===== config.mk =====
export PLATFORM = asap7
export DESIGN_NAME = fp_int_acc
export DESIGN_NICKNAME = d
export VERILOG_FILES = /design/src/rtl/fp_int_acc.sv
export SDC_FILE = /design/constraint.sdc
export NUM_CORES = 1
export LEC_CHECK = 0
export BUFFER_PORTS_ARGS = -buffer_cell BUFx2_ASAP7_75t_R
export CORE_MARGIN = 1.5
export CORE_UTILIZATION = 35
export CORNER = TC
export DETAILED_ROUTE_END_ITERATION = 8
export PLACE_DENSITY_LB_ADDON = 0.12
export SYNTH_ARGS = -nofsm -noshare
export SYNTH_HDL_FRONTEND = slang
export SYNTH_SLANG_ARGS = --single-unit
export TNS_END_PERCENT = 10

===== constraint.sdc =====
# times in ps, capacitances in fF
create_clock -name i_clk -period 820 [get_ports i_clk]
set_input_delay 82 -clock i_clk [delete_from_list [all_inputs] [get_ports i_clk]]
set_output_delay 82 -clock i_clk [all_outputs]
set_load 2 [all_outputs]

===== src/rtl/fp_int_acc.sv =====
// fp_int_acc: dot-product accumulator fed by the fp_int_mul product stream.
// Each product (sign, exponent bias 15, 15-bit magnitude with 10 fractional
// bits) is aligned to a signed fixed-point value with FRAC_BITS fractional
// bits, registered in stage 1, and added with saturation in stage 2.
//
// Ports:
//   i_clk, i_rst        clock (rising edge), synchronous active-high reset
//   i_acc_start         pulse: clear accumulator, latch i_len, begin
//   i_len               number of products in the dot product
//   i_start_acc         product valid
//   i_sign_in/i_exp_in/i_mantissa_in   product fields
//   o_acc_out           running / final accumulator value
//   o_done              one-cycle pulse, o_acc_out is final
//   o_busy              high while accumulating
//   o_sat               sticky saturation flag for the current dot product
//
// state | meaning
// IDLE  | waiting for i_acc_start; products are ignored
// ACCUM | accepting products until len adds have committed
module fp_int_acc #(
  parameter int ACC_WIDTH = 32,
  parameter int FRAC_BITS = 8,
  parameter int LEN_WIDTH = 8
) (
  input  logic                 i_clk,
  input  logic                 i_rst,
  input  logic                 i_acc_start,
  input  logic [LEN_WIDTH-1:0] i_len,
  input  logic                 i_start_acc,
  input  logic                 i_sign_in,
  input  logic [4:0]           i_exp_in,
  input  logic [14:0]          i_mantissa_in,
  output logic [ACC_WIDTH-1:0] o_acc_out,
  output logic                 o_done,
  output logic                 o_busy,
  output logic                 o_sat
);

  // Widest left shift is exp 30 -> 5 + FRAC_BITS; keep one spare bit so the
  // magnitude compare against the accumulator limits never wraps.
  localparam int MAG_W = 15 + 6 + FRAC_BITS;
  localparam int CW    = ((MAG_W > ACC_WIDTH) ? MAG_W : ACC_WIDTH) + 1;

  localparam logic [ACC_WIDTH-1:0] ACC_MAX = {1'b0, {(ACC_WIDTH-1){1'b1}}};
  localparam logic [ACC_WIDTH-1:0] ACC_MIN = {1'b1, {(ACC_WIDTH-1){1'b0}}};
  localparam logic [CW-1:0]        LIM_POS = CW'(ACC_MAX);
  localparam logic [CW-1:0]        LIM_NEG = LIM_POS + CW'(1);
  localparam logic signed [9:0]    SHIFT_OFS = 10'(FRAC_BITS - 25);

  typedef enum logic {
    IDLE  = 1'b0,
    ACCUM = 1'b1
  } state_t;

  state_t                 r_state;
  state_t                 w_state_nxt;
  logic [ACC_WIDTH-1:0]   r_acc;
  logic [LEN_WIDTH-1:0]   r_len;
  logic [LEN_WIDTH-1:0]   r_count;
  logic                   r_done;
  logic                   r_sat;
  logic                   r_s1_valid;
  logic [ACC_WIDTH-1:0]   r_s1_val;
  logic                   r_s1_sat;

  logic signed [9:0]      w_shift;
  logic [9:0]             w_shl;
  logic [9:0]             w_shr;
  logic [CW-1:0]          w_mant_ext;
  logic [CW-1:0]          w_mag;
  logic [ACC_WIDTH-1:0]   w_align;
  logic                   w_align_sat;
  logic [ACC_WIDTH:0]     w_sum;
  logic                   w_sum_ovf;
  logic [ACC_WIDTH-1:0]   w_sum_sat;
  logic                   w_clear;
  logic                   w_commit;
  logic                   w_accept;
  logic                   w_done_nxt;

  // Alignment of the incoming product
  always_comb begin
    w_shift    = $signed({5'b0, i_exp_in}) + SHIFT_OFS;
    w_shl      = w_shift;
    w_shr      = 10'd0 - w_shift;
    w_mant_ext = CW'(i_mantissa_in);
    if (w_shift[9]) begin
      w_mag = w_mant_ext >> w_shr;
    end else begin
      w_mag = w_mant_ext << w_shl;
    end
  end

  always_comb begin
    w_align     = '0;
    w_align_sat = 1'b0;
    if (i_exp_in == 5'd0) begin
      w_align = '0;
    end else if (i_exp_in == 5'd31) begin
      w_align     = i_sign_in ? ACC_MIN : ACC_MAX;
      w_align_sat = 1'b1;
    end else if (i_sign_in) begin
      // A magnitude of exactly 2^(ACC_WIDTH-1) is still representable as min
      if (w_mag > LIM_NEG) begin
        w_align     = ACC_MIN;
        w_align_sat = 1'b1;
      end else begin
        w_align = ACC_WIDTH'(0) - w_mag[ACC_WIDTH-1:0];
      end
    end else begin
      if (w_mag > LIM_POS) begin
        w_align     = ACC_MAX;
        w_align_sat = 1'b1;
      end else begin
        w_align = w_mag[ACC_WIDTH-1:0];
      end
    end
  end

  // Saturating add of stage-1 value into the accumulator
  always_comb begin
    w_sum     = {r_acc[ACC_WIDTH-1], r_acc} + {r_s1_val[ACC_WIDTH-1], r_s1_val};
    w_sum_ovf = w_sum[ACC_WIDTH] ^ w_sum[ACC_WIDTH-1];
    if (w_sum_ovf) begin
      w_sum_sat = w_sum[ACC_WIDTH] ? ACC_MIN : ACC_MAX;
    end else begin
      w_sum_sat = w_sum[ACC_WIDTH-1:0];
    end
  end

  // Next-state and control
  always_comb begin
    w_state_nxt = r_state;
    w_clear     = 1'b0;
    w_commit    = 1'b0;
    w_done_nxt  = 1'b0;
    case (r_state)
      IDLE: begin
        if (i_acc_start) begin
          w_clear = 1'b1;
          if (i_len == '0) begin
            w_done_nxt = 1'b1;
          end else begin
            w_state_nxt = ACCUM;
          end
        end
      end
      ACCUM: begin
        if (i_acc_start) begin
          w_clear = 1'b1;
          if (i_len == '0) begin
            w_done_nxt  = 1'b1;
            w_state_nxt = IDLE;
          end
        end else if (r_s1_valid) begin
          w_commit = 1'b1;
          if ((r_count + LEN_WIDTH'(1)) == r_len) begin
            w_done_nxt  = 1'b1;
            w_state_nxt = IDLE;
          end
        end
      end
      default: w_state_nxt = IDLE;
    endcase
    // Products only enter stage 1 if they will still be in ACCUM to commit;
    // a restart in the same cycle drops the product.
    w_accept = i_start_acc && !i_acc_start && (w_state_nxt == ACCUM);
  end

  always_ff @(posedge i_clk) begin
    if (i_rst) begin
      r_state <= IDLE;
    end else begin
      r_state <= w_state_nxt;
    end
  end

  always_ff @(posedge i_clk) begin
    if (i_rst) begin
      r_acc      <= '0;
      r_len      <= '0;
      r_count    <= '0;
      r_done     <= 1'b0;
      r_sat      <= 1'b0;
      r_s1_valid <= 1'b0;
      r_s1_val   <= '0;
      r_s1_sat   <= 1'b0;
    end else begin
      r_done     <= w_done_nxt;
      r_s1_valid <= w_accept;
      if (w_accept) begin
        r_s1_val <= w_align;
        r_s1_sat <= w_align_sat;
      end
      if (w_clear) begin
        r_acc   <= '0;
        r_count <= '0;
        r_sat   <= 1'b0;
        r_len   <= i_len;
      end else if (w_commit) begin
        r_acc   <= w_sum_sat;
        r_count <= r_count + LEN_WIDTH'(1);
        r_sat   <= r_sat | r_s1_sat | w_sum_ovf;
      end
    end
  end

  assign o_acc_out = r_acc;
  assign o_done    = r_done;
  assign o_busy    = (r_state == ACCUM);
  assign o_sat     = r_sat;

endmodule


==> run summary, run 1 <==
## Layout
* 40.9% — fraction of final layout cells with drive strength greater than 1
* 137 um2 — design area
* 37.0% — post-route core utilization
* 0 — number of antenna repair diodes
* 1247 — post-route insts no fill
* 1137 — nets@finish
* 1899 — Layout fillers
* 4.43% — relative area change from synthesis to final layout

## Route
* 2.64 um — average wire length per cell after detail routing
* 0 — antenna-violating nets left
* 3.29 mm — Post-Route WL
* 10100 — detailed-route via count
* 8.07 — drt via density
* 224 — number of design-rule violations left by the first detailed-router iteration
* 0 — total DRC errors in the routed layout
* 4 — Pre-Repair DR Iteration Count

## Placement
* 67 — Port Buf Inserts
* 0.565 — last weighted congestion value of the routability-driven placer
* 2.58 mm — Post-DP HPWL
* 1229 — Cell Count Post-Placement
* 135 um2 — cell area reported after detailed placement

## Die
* 35.4% — initial core utilization
* 500 um2 — die footprint
* 22.4 um — height of the die
* 71 — number of cell rows
* 22.4 um — Die Wd
* 371 um2 — area of the placeable core
* 68 — ports placed on the boundary

## Logic synthesis
* 1131 — Synth Net Count
* 90 x INVx1_ASAP7_75t_R, 87 x AO21x1_ASAP7_75t_R, 83 x DFFHQNx1_ASAP7_75t_R — ranking of synthesized cells by instance count
* 1094 — instance count of the mapped netlist
* 2.82% — adder-cell area share of the yosys netlist
* 11.4% — post-synthesis xor/xnor area fraction
* 1 — YS warnings
* 32.8% — post-synthesis compound-gate area fraction
* 83 — number of storage elements in the synthesis netlist
* 131 um2 — post-synthesis cell area
* 47 — number of distinct library cell variants in the gate-level netlist after synthesis
* DFFHQNx1_ASAP7_75t_R 18%, XNOR2x2_ASAP7_75t_R 6.7%, AO21x1_ASAP7_75t_R 5.8% — largest cells by area after synthesis
* DFFHQNx1_ASAP7_75t_R — cell taking the most area after synthesis
* 0% — share of synthesized registers carrying an async set or reset
* 18.4% — Synth top area share
* 0.120 um2 — mean instance size in the synthesized netlist
* INVx1_ASAP7_75t_R — most common cell in the synthesized netlist
* 26.8% — simple-gate share of the synthesized area
* compound AO/OA/AOI/OAI gates — largest family of logic cells by synthesized area
* 18.4% — sequential area share after synthesis
* DFFHQNx1_ASAP7_75t_R — commonest register cell after synthesis

## Setup path
* FAx1_ASAP7_75t_R — slowest stage cell on the critical path
* 76 ps — delay of the slowest cell on the worst path
* r_s1_val[0] — worst setup path start
* flop to flop — Setup CP Type
* NOR2x1 > FAx1 > MAJx2 > MAJx2 > INVx1 > FAx1 > OAI21x1 > AO221x1 > AND2x2 > AO211x2 > AO21x1 > AND4x1 > AO21x1 > NAND2x1 > OR3x1 > AOI22x1 > FAx1 > BUFx3 > NOR2x1 > OR2x2 > OA211x2 > OR3x1 — cell-by-cell listing of the critical path
* 2 — Buffers & Inverters on Critical Path
* 28 — maximum fanout count along the critical path
* 886 ps — worst endpoint required time
* flop — launching element type of the critical path
* flop — sort of element at the end of the critical path
* FAx1_ASAP7_75t_R — cell type with the highest occurrence count on the critical path
* 842 ps — Arrival @ worst endpoint
* simple AND/OR/NAND/NOR gates — delay-heaviest family, CP
* r_s1_val[0] — worst reg2reg path startpoint

## Timing
* 1.29 GHz — f_max
* 0 — count of pins over their slew limit
* 5.74 ps — Setup Skew
* 0 — total setup violations reported at the end of the flow
* 43.0 ps — worst hold slack
* false — setup repair after global routing missed its margin
* 0 — Fin. Hold Viols
* 249 ps — transition time at the pin with the least slew margin
* 0 ps — total negative slack for setup checks
* 94.6% — final worst-path cycle share
* 22.1% — slew margin rel.
* 776 ps — Final Critical Period

## Clock network
* 0 — CTS hold repair buffers
* 68 ps — Clk Latency, worst-skew pair
* 2 — number of buffers on the longest clock path
* 9 — Num CTS Buffers
* 83 — clock net sink count
* BUFx4_ASAP7_75t_R — clock tree root buffer cell
* built — TritonCTS clock tree
* 29 ps — Reg clk slew, reported paths
* 3 — level count of the clock H-tree

## Global routing
* 0 — GRT Residual Overflow
* 4.94 mm — global-route wire length before repair
* 42 — largest net degree at the start of global routing
* 8716 — vias in the first global route
* 7.63% — total routing usage reported by global routing

## Min path
* i_len[5] — Min-Delay Startpoint
* primary input to flop — class of the tightest hold or removal check

## Pwr
* 2580 mW/mm2 — power density normalized to cell area
* 0.000880 V — VDD IR max
* 0.120 uW — Lkg Pwr

## Job
* 0 — number of violations of the max-capacitance limit

## Outcome
* completed — status

## layout by cell type (no fill, tap or decap), drive strengths merged, types with 21 or more instances in the layout
master and instances:
NOR2 31, INV 95, XNOR2 56, AND3 49, OA21 50, AOI21 23, NAND2 63, AO21 89
OR4 21, DFFHQN 83, MAJ 22, AND4 24, OA211 64, XOR2 37, AND2 58, OAI21 22
OR3 54, BUF 86, OR2 37
## layer usage
metal / wire [um] / vias up / track usage (%) / part of all wire [%]
M7: 0 / - / 0 / 0
M6: 0 / 0 / 0 / 0
M5: 36 / 0 / 0.976 / 1.1
M4: 161 / 29 / 1.50 / 4.9
M3: 1620 / 388 / 15.6 / 49
M2: 1480 / 5691 / 18.6 / 45
M1: - / 3950 / - / -
## layout make-up
type | instances | area, um2 | share of cell area [%]
sequential | 83 | 24.2 | 17.7
multi-input combinational | 840 | 96.8 | 70.6
clock buffer | 11 | 1.56 | 1.14
timing repair buffer | 75 | 5.64 | 4.12
inverter | 91 | 3.99 | 2.91
tap | 142 | 4.14 | 3.02
clock inverter | 5 | 0.700 | 0.511
## worst register-to-register path, stage by stage, from the launching register on
cell	delay, ps
DFFHQNx1_ASAP7_75t_R	68
NOR2x1_ASAP7_75t_R	21
FAx1_ASAP7_75t_R	32
MAJx2_ASAP7_75t_R	37
MAJx2_ASAP7_75t_R	29
INVx1_ASAP7_75t_R	13
FAx1_ASAP7_75t_R	28
OAI21x1_ASAP7_75t_R	18
AO221x1_ASAP7_75t_R	33
AND2x2_ASAP7_75t_R	26
AO211x2_ASAP7_75t_R	35
AO21x1_ASAP7_75t_R	24
AND4x1_ASAP7_75t_R	36
AO21x1_ASAP7_75t_R	31
NAND2x1_ASAP7_75t_R	14
OR3x1_ASAP7_75t_R	33
AOI22x1_ASAP7_75t_R	21
FAx1_ASAP7_75t_R	76
BUFx3_ASAP7_75t_R	28
NOR2x1_ASAP7_75t_R	15
OR2x2_ASAP7_75t_R	61
OA211x2_ASAP7_75t_R	72
OR3x1_ASAP7_75t_R	29
## power breakdown
| part | leakage [uW] | internal, uW | switching (uW) |
|---|---|---|---|
| Sequential | 0.0184 | 124 | 5.79 |
| Clock | 0.00268 | 40.7 | 47.8 |
| Combinational | 0.0992 | 61.6 | 73.7 |
| Total | 0.120 | 226 | 127 |
## per-stage QoR
stage          worst slack, ps  total power, uW
2_1_floorplan             79.9              254
3_5_place_dp            -0.474              270
4_1_cts                   43.5              356
3_3_place_gp              10.8              270
6_report                  44.1              353
5_1_grt                   12.2              366
## sequential cells by signal, summed over array words and instances (netlist names)
register and count:
o_sat 1, r_s1_val 30, r_count 8, o_acc_out 32, o_done 1, r_s1_valid 1, r_s1_sat 1, o_busy 1
r_len 8
## cells by family (layout without fill, tap and decap cells)
| logic type | Yosys count | in the layout |
|---|---|---|
| buffers and inverters | 171 | 182 |
| flip-flops | 83 | 83 |
| XOR/XNOR | 93 | 93 |
| AND/OR/NAND/NOR | 371 | 371 |
| adder cells (fa/ha/maj) | 26 | 26 |
| AO/OA/AOI/OAI | 350 | 350 |
## what timing repair did
item / in CTS / in global routing
setup endpoints to repair: 1 / 0
resized for setup: 0 / 0
setup buffers: 2 / 0
## worst paths after layout
check,cells past startpoint,end,slack (ps)
max,22,o_acc_out[29],44
min,2,r_len[5],43
max reg2reg,22,o_acc_out[29],44
min reg2reg,1,o_sat,54
No activity file was read; power rests on OpenSTA's default activity.
==> run 2: changes to the inputs <==
- CORE_MARGIN: 1.5 -> 1
- GPL_ROUTABILITY_DRIVEN: default -> 0
- clock period: 820 -> 653 ps (I/O delays scaled with it)
==> run summary, run 2 (synthesized netlist as in run 1, its figures left out) <==
## Outcome
* complete, but fails checks — status
* negative setup slack — failing checks

## Die
* 456 um2 — die footprint, -8.7%
* 68 — ports placed on the boundary, unchanged
* 71 — number of cell rows, unchanged
* 35.4% — initial core utilization, unchanged
* 21.4 um — Die Wd, -4.5%
* 21.4 um — height of the die, -4.5%
* 371 um2 — area of the placeable core, unchanged

## Timing
* 0 — count of pins over their slew limit, unchanged
* 27 — total setup violations reported at the end of the flow, +27
* 36.2% — slew margin rel., +14 points
* 104% — final worst-path cycle share, +9.3 points
* true — setup repair after global routing missed its margin
* 0 — Fin. Hold Viols, unchanged
* -25.5 ps — post-route worst setup slack, -69.6 ps
* 6.58 ps — Setup Skew, +0.837 ps
* 204 ps — transition time at the pin with the least slew margin, -45.1 ps
* 1.47 GHz — f_max, +14%
* 25.5 ps — worst hold slack, -17.4 ps
* 679 ps — Final Critical Period, -97.4 ps

## Clock network
* 3 — level count of the clock H-tree, unchanged
* 2 — number of buffers on the longest clock path, unchanged
* built — TritonCTS clock tree
* 30 ps — Reg clk slew, reported paths, about the same
* BUFx4_ASAP7_75t_R — clock tree root buffer cell
* 0 — CTS hold repair buffers, unchanged
* 68 ps — Clk Latency, worst-skew pair, about the same
* 83 — clock net sink count, unchanged
* 9 — Num CTS Buffers, unchanged

## Setup path
* flop — launching element type of the critical path
* 23 — worst reg2reg path depth, +4.5%
* o_acc_out[0] — worst reg2reg path startpoint
* flop — sort of element at the end of the critical path
* 736 ps — Arrival @ worst endpoint, -106 ps
* flop to flop — Setup CP Type
* NOR2x1 > FAx1 > MAJx2 > MAJx2 > INVx2 > FAx1 > OAI21x1 > AO221x1 > AND2x2 > AO211x2 > AND2x2 > AO221x1 > AO21x1 > NAND2x1 > AO21x1 > AOI22x1 > FAx1 > BUFx3 > XOR2x2 > INVx1 > OR3x1 > NOR3x1 > OR3x1 — cell-by-cell listing of the critical path
* o_acc_out[29] — worst r2r dst
* 710 ps — worst endpoint required time, -175 ps
* FAx1_ASAP7_75t_R — cell type with the highest occurrence count on the critical path
* 6 — maximum fanout count along the critical path, -79%
* FAx1_ASAP7_75t_R — slowest stage cell on the critical path
* -26 ps — internal reg-to-reg setup slack, -70 ps
* 67 ps — delay of the slowest cell on the worst path, -8 ps

## Route
* 10200 — detailed-route via count, +1.9%
* 144 um — M4 wirelength from detailed routing, -11%
* 1.48 mm — M2 routed wirelength after detailed routing, about the same
* 8.02 — drt via density, -0.58%
* 3.35 mm — Post-Route WL, +1.6%
* 2.62 um — average wire length per cell after detail routing, -0.83%
* 213 — number of design-rule violations left by the first detailed-router iteration, -4.9%
* 1.68 mm — WL M3, +4.1%
* 4 — Pre-Repair DR Iteration Count, unchanged
* 0 — antenna-violating nets left, unchanged
* 0 — total DRC errors in the routed layout, unchanged

## Layout
* 32 — flip-flop count of the largest register after layout, unchanged
* 42.9% — fraction of final layout cells with drive strength greater than 1, +2.0 points
* 87 x INVx1_ASAP7_75t_R, 87 x AO21x1_ASAP7_75t_R, 83 x DFFHQNx1_ASAP7_75t_R — top library cells by usage in the layout, fill and taps aside
* 1168 — nets@finish, +2.7%
* 6.69% — relative area change from synthesis to final layout
* 0 — number of antenna repair diodes, unchanged

## Global routing
* 0 — GRT Residual Overflow, unchanged
* 8.77% — total routing usage reported by global routing, +1.1 points
* 5.09 mm — global-route wire length before repair, +3.1%
* 9269 — vias in the first global route, +6.3%
* 42 — largest net degree at the start of global routing, unchanged

## Pwr
* 0.00117 V — VDD IR max, +33%
* 3130 mW/mm2 — power density normalized to cell area, +21%
* 438 uW — total power of the final layout, +24%
* 0.126 uW — Lkg Pwr, +4.7%

## Placement
* 2.66 mm — Post-DP HPWL, +2.8%
* 67 — Port Buf Inserts, unchanged

## Min path
* primary input to flop — class of the tightest hold or removal check
* i_len[0] — Min-Delay Startpoint
* r_len[0] — hold endpoint
* 2 — number of cells traversed by the worst hold path, unchanged

## Job
* 0 — number of violations of the max-capacitance limit, unchanged

-- run 2: changes by cell type in the layout (fill, tap and decap cells not counted), sizes merged --
cell / delta
BUF: +33
INV: -2
-- run 2: worst max path at each step --
stage	from	to
floorplan	r_s1_val[0]	o_acc_out[28]
global placement	o_acc_out[0]	o_acc_out[29]
detailed placement	o_acc_out[0]	o_acc_out[10]
CTS	o_acc_out[0]	o_acc_out[29]
global route	o_acc_out[0]	o_acc_out[29]
finish	o_acc_out[0]	o_acc_out[29]
-- run 2: worst max-delay path: cells and delay by family, from the launching register on --
kind,cells,cell delay [ps]
AND/OR/NAND/NOR,7,143
adder cells (fa/ha/maj),5,185
XOR/XNOR,1,46
AO/OA/AOI/OAI,7,177
flip-flops,1,62
buffers and inverters,3,52
-- run 2: cell type report --
cell class                      count  area, um2
Clock buffer                       13       1.47
Multi-Input combinational cell    840       97.0
Fill cell                        1965        231
Timing Repair Buffer              106       8.65
Inverter                           91       4.04
Clock inverter                      3      0.525
Sequential cell                    83       24.2
Tap cell                          142       4.14
-- run 2: stage by stage --
stage / setup WS [ps] / instance area, um2 / util (%) / instances / TNS (ps)
CTS: -19.6 / 140 / 37.8 / 1277 / -408
global route: -44.0 / 140 / 37.8 / 1278 / -1086
detailed placement: -67.1 / 137 / 37.0 / 1255 / -1703
floorplan: -67.0 / 132 / - / 1094 / -1744
global placement: -61.4 / 137 / 37.0 / 1255 / -1552
finish: -25.5 / 140 / 37.8 / 1278 / -565
-- run 2: report_power, final --
part           internal [uW]  switching, uW
registers                155           6.91
clock network           42.7           58.6
logic                   80.7           94.0
total                    279            159
-- run 2: layer usage --
| metal | vias to the layer above | share of wire [%] | global-route usage, % |
|---|---|---|---|
| M7 | - | 0 | 0 |
| M3 | 359 | 50 | 18.4 |
| M5 | 0 | 1.2 | 1.23 |
| M2 | 5836 | 44 | 21.1 |
| M1 | 4013 | - | - |
| M4 | 40 | 4.3 | 1.51 |
| M6 | 0 | 0 | 0 |
-- run 2: timing repair --
action / in CTS / in global routing
gates resized for setup: 3 / 1
cloned: 1 / 0
endpoints found under the hold margin: 0 / 0
pin swaps: 4 / 0
setup buffers: 5 / 1
setup endpoints to repair: 32 / 29
==> run 3: changes to the inputs <==
- BUFFER_PORTS_ARGS: -buffer_cell BUFx2_ASAP7_75t_R -> default
- DONT_BUFFER_PORTS: default -> 1
- PLACE_DENSITY: default -> 0.5
- PLACE_DENSITY_LB_ADDON: 0.12 -> default
==> run summary, run 3 (synthesized netlist as in run 1, its figures left out) <==
## Outcome
* complete, but fails checks — status
* negative setup slack — failing checks

## Pwr
* 146 uW — Switching Power, -8.5%
* 38.2% — part of the power in combinational logic, -1.7 points
* 277 uW — cell internal power dissipation, -0.78%
* 34.5% — Sw Share, -1.8 points
* 23.4% — fraction of power consumed by the clock network, +0.3 points
* 0.000874 V — VDD IR max, -26%
* 3120 mW/mm2 — power density normalized to cell area, -0.18%
* 38.5% — register share of total power, +1.5 points
* 0.120 uW — Lkg Pwr, -4.4%

## Timing
* -8.72 ps — post-route worst setup slack, +16.8 ps
* 101% — final worst-path cycle share, -2.6 points
* 47.3% — slew margin rel., +11 points
* 1.51 GHz — f_max, +2.5%
* 0 — count of pins over their slew limit, unchanged
* 0 — Fin. Hold Viols, unchanged
* 169 ps — transition time at the pin with the least slew margin, -35.5 ps
* -157 ps — total negative slack for setup checks, +408 ps
* 662 ps — Final Critical Period, -16.8 ps
* true — setup repair after global routing missed its margin
* 23 — total setup violations reported at the end of the flow, -15%
* 4.93 ps — Setup Skew, -1.65 ps

## Route
* 225 um — M4 wirelength from detailed routing, +56%
* 0 — total DRC errors in the routed layout, unchanged
* 4 — Pre-Repair DR Iteration Count, unchanged
* 3.29 mm — Post-Route WL, -1.8%
* 8.23 — drt via density, +2.6%
* 237 — number of design-rule violations left by the first detailed-router iteration, +11%
* 1.41 mm — M2 routed wirelength after detailed routing, -4.3%
* 2.71 um — average wire length per cell after detail routing, +3.3%
* 9996 — detailed-route via count, -2.5%
* 0 — antenna-violating nets left, unchanged
* 1.60 mm — WL M3, -5.2%

## Job
* 0 — number of violations of the max-capacitance limit, unchanged

## Setup path
* 3 — Buffers & Inverters on Critical Path, unchanged
* flop — launching element type of the critical path
* flop to flop — Setup CP Type
* 20 — maximum fanout count along the critical path, +14
* DFFHQNx1_ASAP7_75t_R — slowest stage cell on the critical path
* compound AO/OA/AOI/OAI gates — delay-heaviest family, CP
* 718 ps — Arrival @ worst endpoint, -18 ps
* 60 ps — delay of the slowest cell on the worst path, -7 ps
* NOR2x1 > FAx1 > MAJx2 > MAJx2 > INVx2 > FAx1 > OAI21x1 > AO221x1 > AND2x2 > AO211x2 > AND2x2 > AO221x1 > AO21x1 > NAND2x1 > AO21x1 > AOI22x1 > FAx1 > BUFx3 > XOR2x2 > BUFx6f > AO21x1 > OA211x2 — cell-by-cell listing of the critical path
* 709 ps — worst endpoint required time, -2 ps
* flop — sort of element at the end of the critical path

## Global routing
* 8.51% — total routing usage reported by global routing, -0.26 points
* 0 — GRT Residual Overflow, unchanged
* 47 — largest net degree at the start of global routing, +12%
* 4.93 mm — global-route wire length before repair, -3.2%
* 8872 — vias in the first global route, -4.3%

## Die
* 71 — number of cell rows, unchanged
* 21.4 um — height of the die, unchanged
* 68 — ports placed on the boundary, unchanged
* 35.4% — initial core utilization, unchanged
* 371 um2 — area of the placeable core, unchanged
* 456 um2 — die footprint, unchanged
* 21.4 um — Die Wd, unchanged

## Layout
* 88 x INVx1_ASAP7_75t_R, 87 x AO21x1_ASAP7_75t_R, 83 x DFFHQNx1_ASAP7_75t_R — top library cells by usage in the layout, fill and taps aside
* 32 — flip-flop count of the largest register after layout, unchanged
* 3.05% — relative area change from synthesis to final layout
* 39.5% — fraction of final layout cells with drive strength greater than 1, -3.4 points
* 0 — number of antenna repair diodes, unchanged
* 1105 — nets@finish, -5.4%
* INVx1_ASAP7_75t_R — most common library cell in the layout ignoring fill and taps
* 1215 — post-route insts no fill, -4.9%

## Clock network
* 3 — level count of the clock H-tree, unchanged
* 67 ps — Clk Latency, worst-skew pair, about the same
* 26 ps — Reg clk slew, reported paths, -4 ps
* BUFx4_ASAP7_75t_R — clock tree root buffer cell
* 9 — Num CTS Buffers, unchanged
* 83 — clock net sink count, unchanged
* 2 — number of buffers on the longest clock path, unchanged
* built — TritonCTS clock tree

## Placement
* 1185 — Cell Count Post-Placement, -5.6%
* 0 — Port Buf Inserts, -100%
* 2.53 mm — Post-DP HPWL, -4.7%

## Min path
* primary input to flop — class of the tightest hold or removal check

==> run 3: changes by cell type in the layout (fill, tap and decap cells not counted), moves of 2 or more <==
| cell | change |
|---|---|
| BUFx3_ASAP7_75t_R | +2 |
| INVx3_ASAP7_75t_R | +3 |
| BUFx4f_ASAP7_75t_R | -2 |
| INVx5_ASAP7_75t_R | -2 |
| BUFx2_ASAP7_75t_R | -63 |
==> run 3: worst paths after layout <==
kind                 from  slack [ps]      endpoint  depth (start not counted)
max          o_acc_out[0]          -9  o_acc_out[9]                         22
min reg2reg         o_sat          54         o_sat                          1
min                 i_rst           7  r_s1_val[19]                          2
max reg2reg  o_acc_out[0]          -9  o_acc_out[9]                         22
==> run 3: repair_timing <==
item,CTS,global route
endpoints found under the hold margin,9,2
setup buffers,7,2
resized for setup,8,3
pin swaps,4,3
cloned,2,0
setup endpoints to repair,32,29
hold buffers,1,2
==> run 3: cell type report <==
cell class	instances	area [um2]
Fill cell	1841	235
Multi-Input combinational cell	840	97.2
Sequential cell	83	24.2
Tap cell	142	4.14
Inverter	91	4.02
Timing Repair Buffer	43	4.01
Clock buffer	13	1.52
Clock inverter	3	0.219
==> run 3: worst register-to-register path: cells and delay by family, from the launching register on <==
kind                       cells  stage delay, ps
AOI/OAI and AO/OA              9             232
xor gates and xnor gates       1              43
adders and majority gates      5             172
buffers and inverters          3              65
DFF                            1              60
and+or+nand+nor                4              79
==> run 3: per-stage QoR <==
step	hold slack, ps	total power [uW]	util, %	cell area, um2	setup slack, ps
2_1_floorplan	51.7	320	-	132	-67.0
3_3_place_gp	54.0	328	35.6	132	-52.3
3_5_place_dp	54.8	328	35.6	132	-59.8
4_1_cts	1.14	424	36.4	135	-10.4
5_1_grt	1.85	437	36.5	135	-35.8
6_report	6.60	423	36.5	135	-8.72
==> run 3: power by group through the flow <==
stage / registers (uW) / clock network, uW / logic, uW
2_1_floorplan: 167 / 0 / 153
3_3_place_gp: 169 / 0 / 159
3_5_place_dp: 169 / 0 / 159
4_1_cts: 163 / 100 / 161
5_1_grt: 163 / 105 / 169
6_report: 163 / 98.7 / 161
==> run 3: metal layers <==
layer	GRT usage, %	vias to the layer above	part of all wire (%)
M5	1.39	0	1.6
M6	0	0	0
M1	-	3886	-
M7	0	-	0
M3	17.0	437	49
M4	2.09	44	6.8
M2	20.7	5629	43
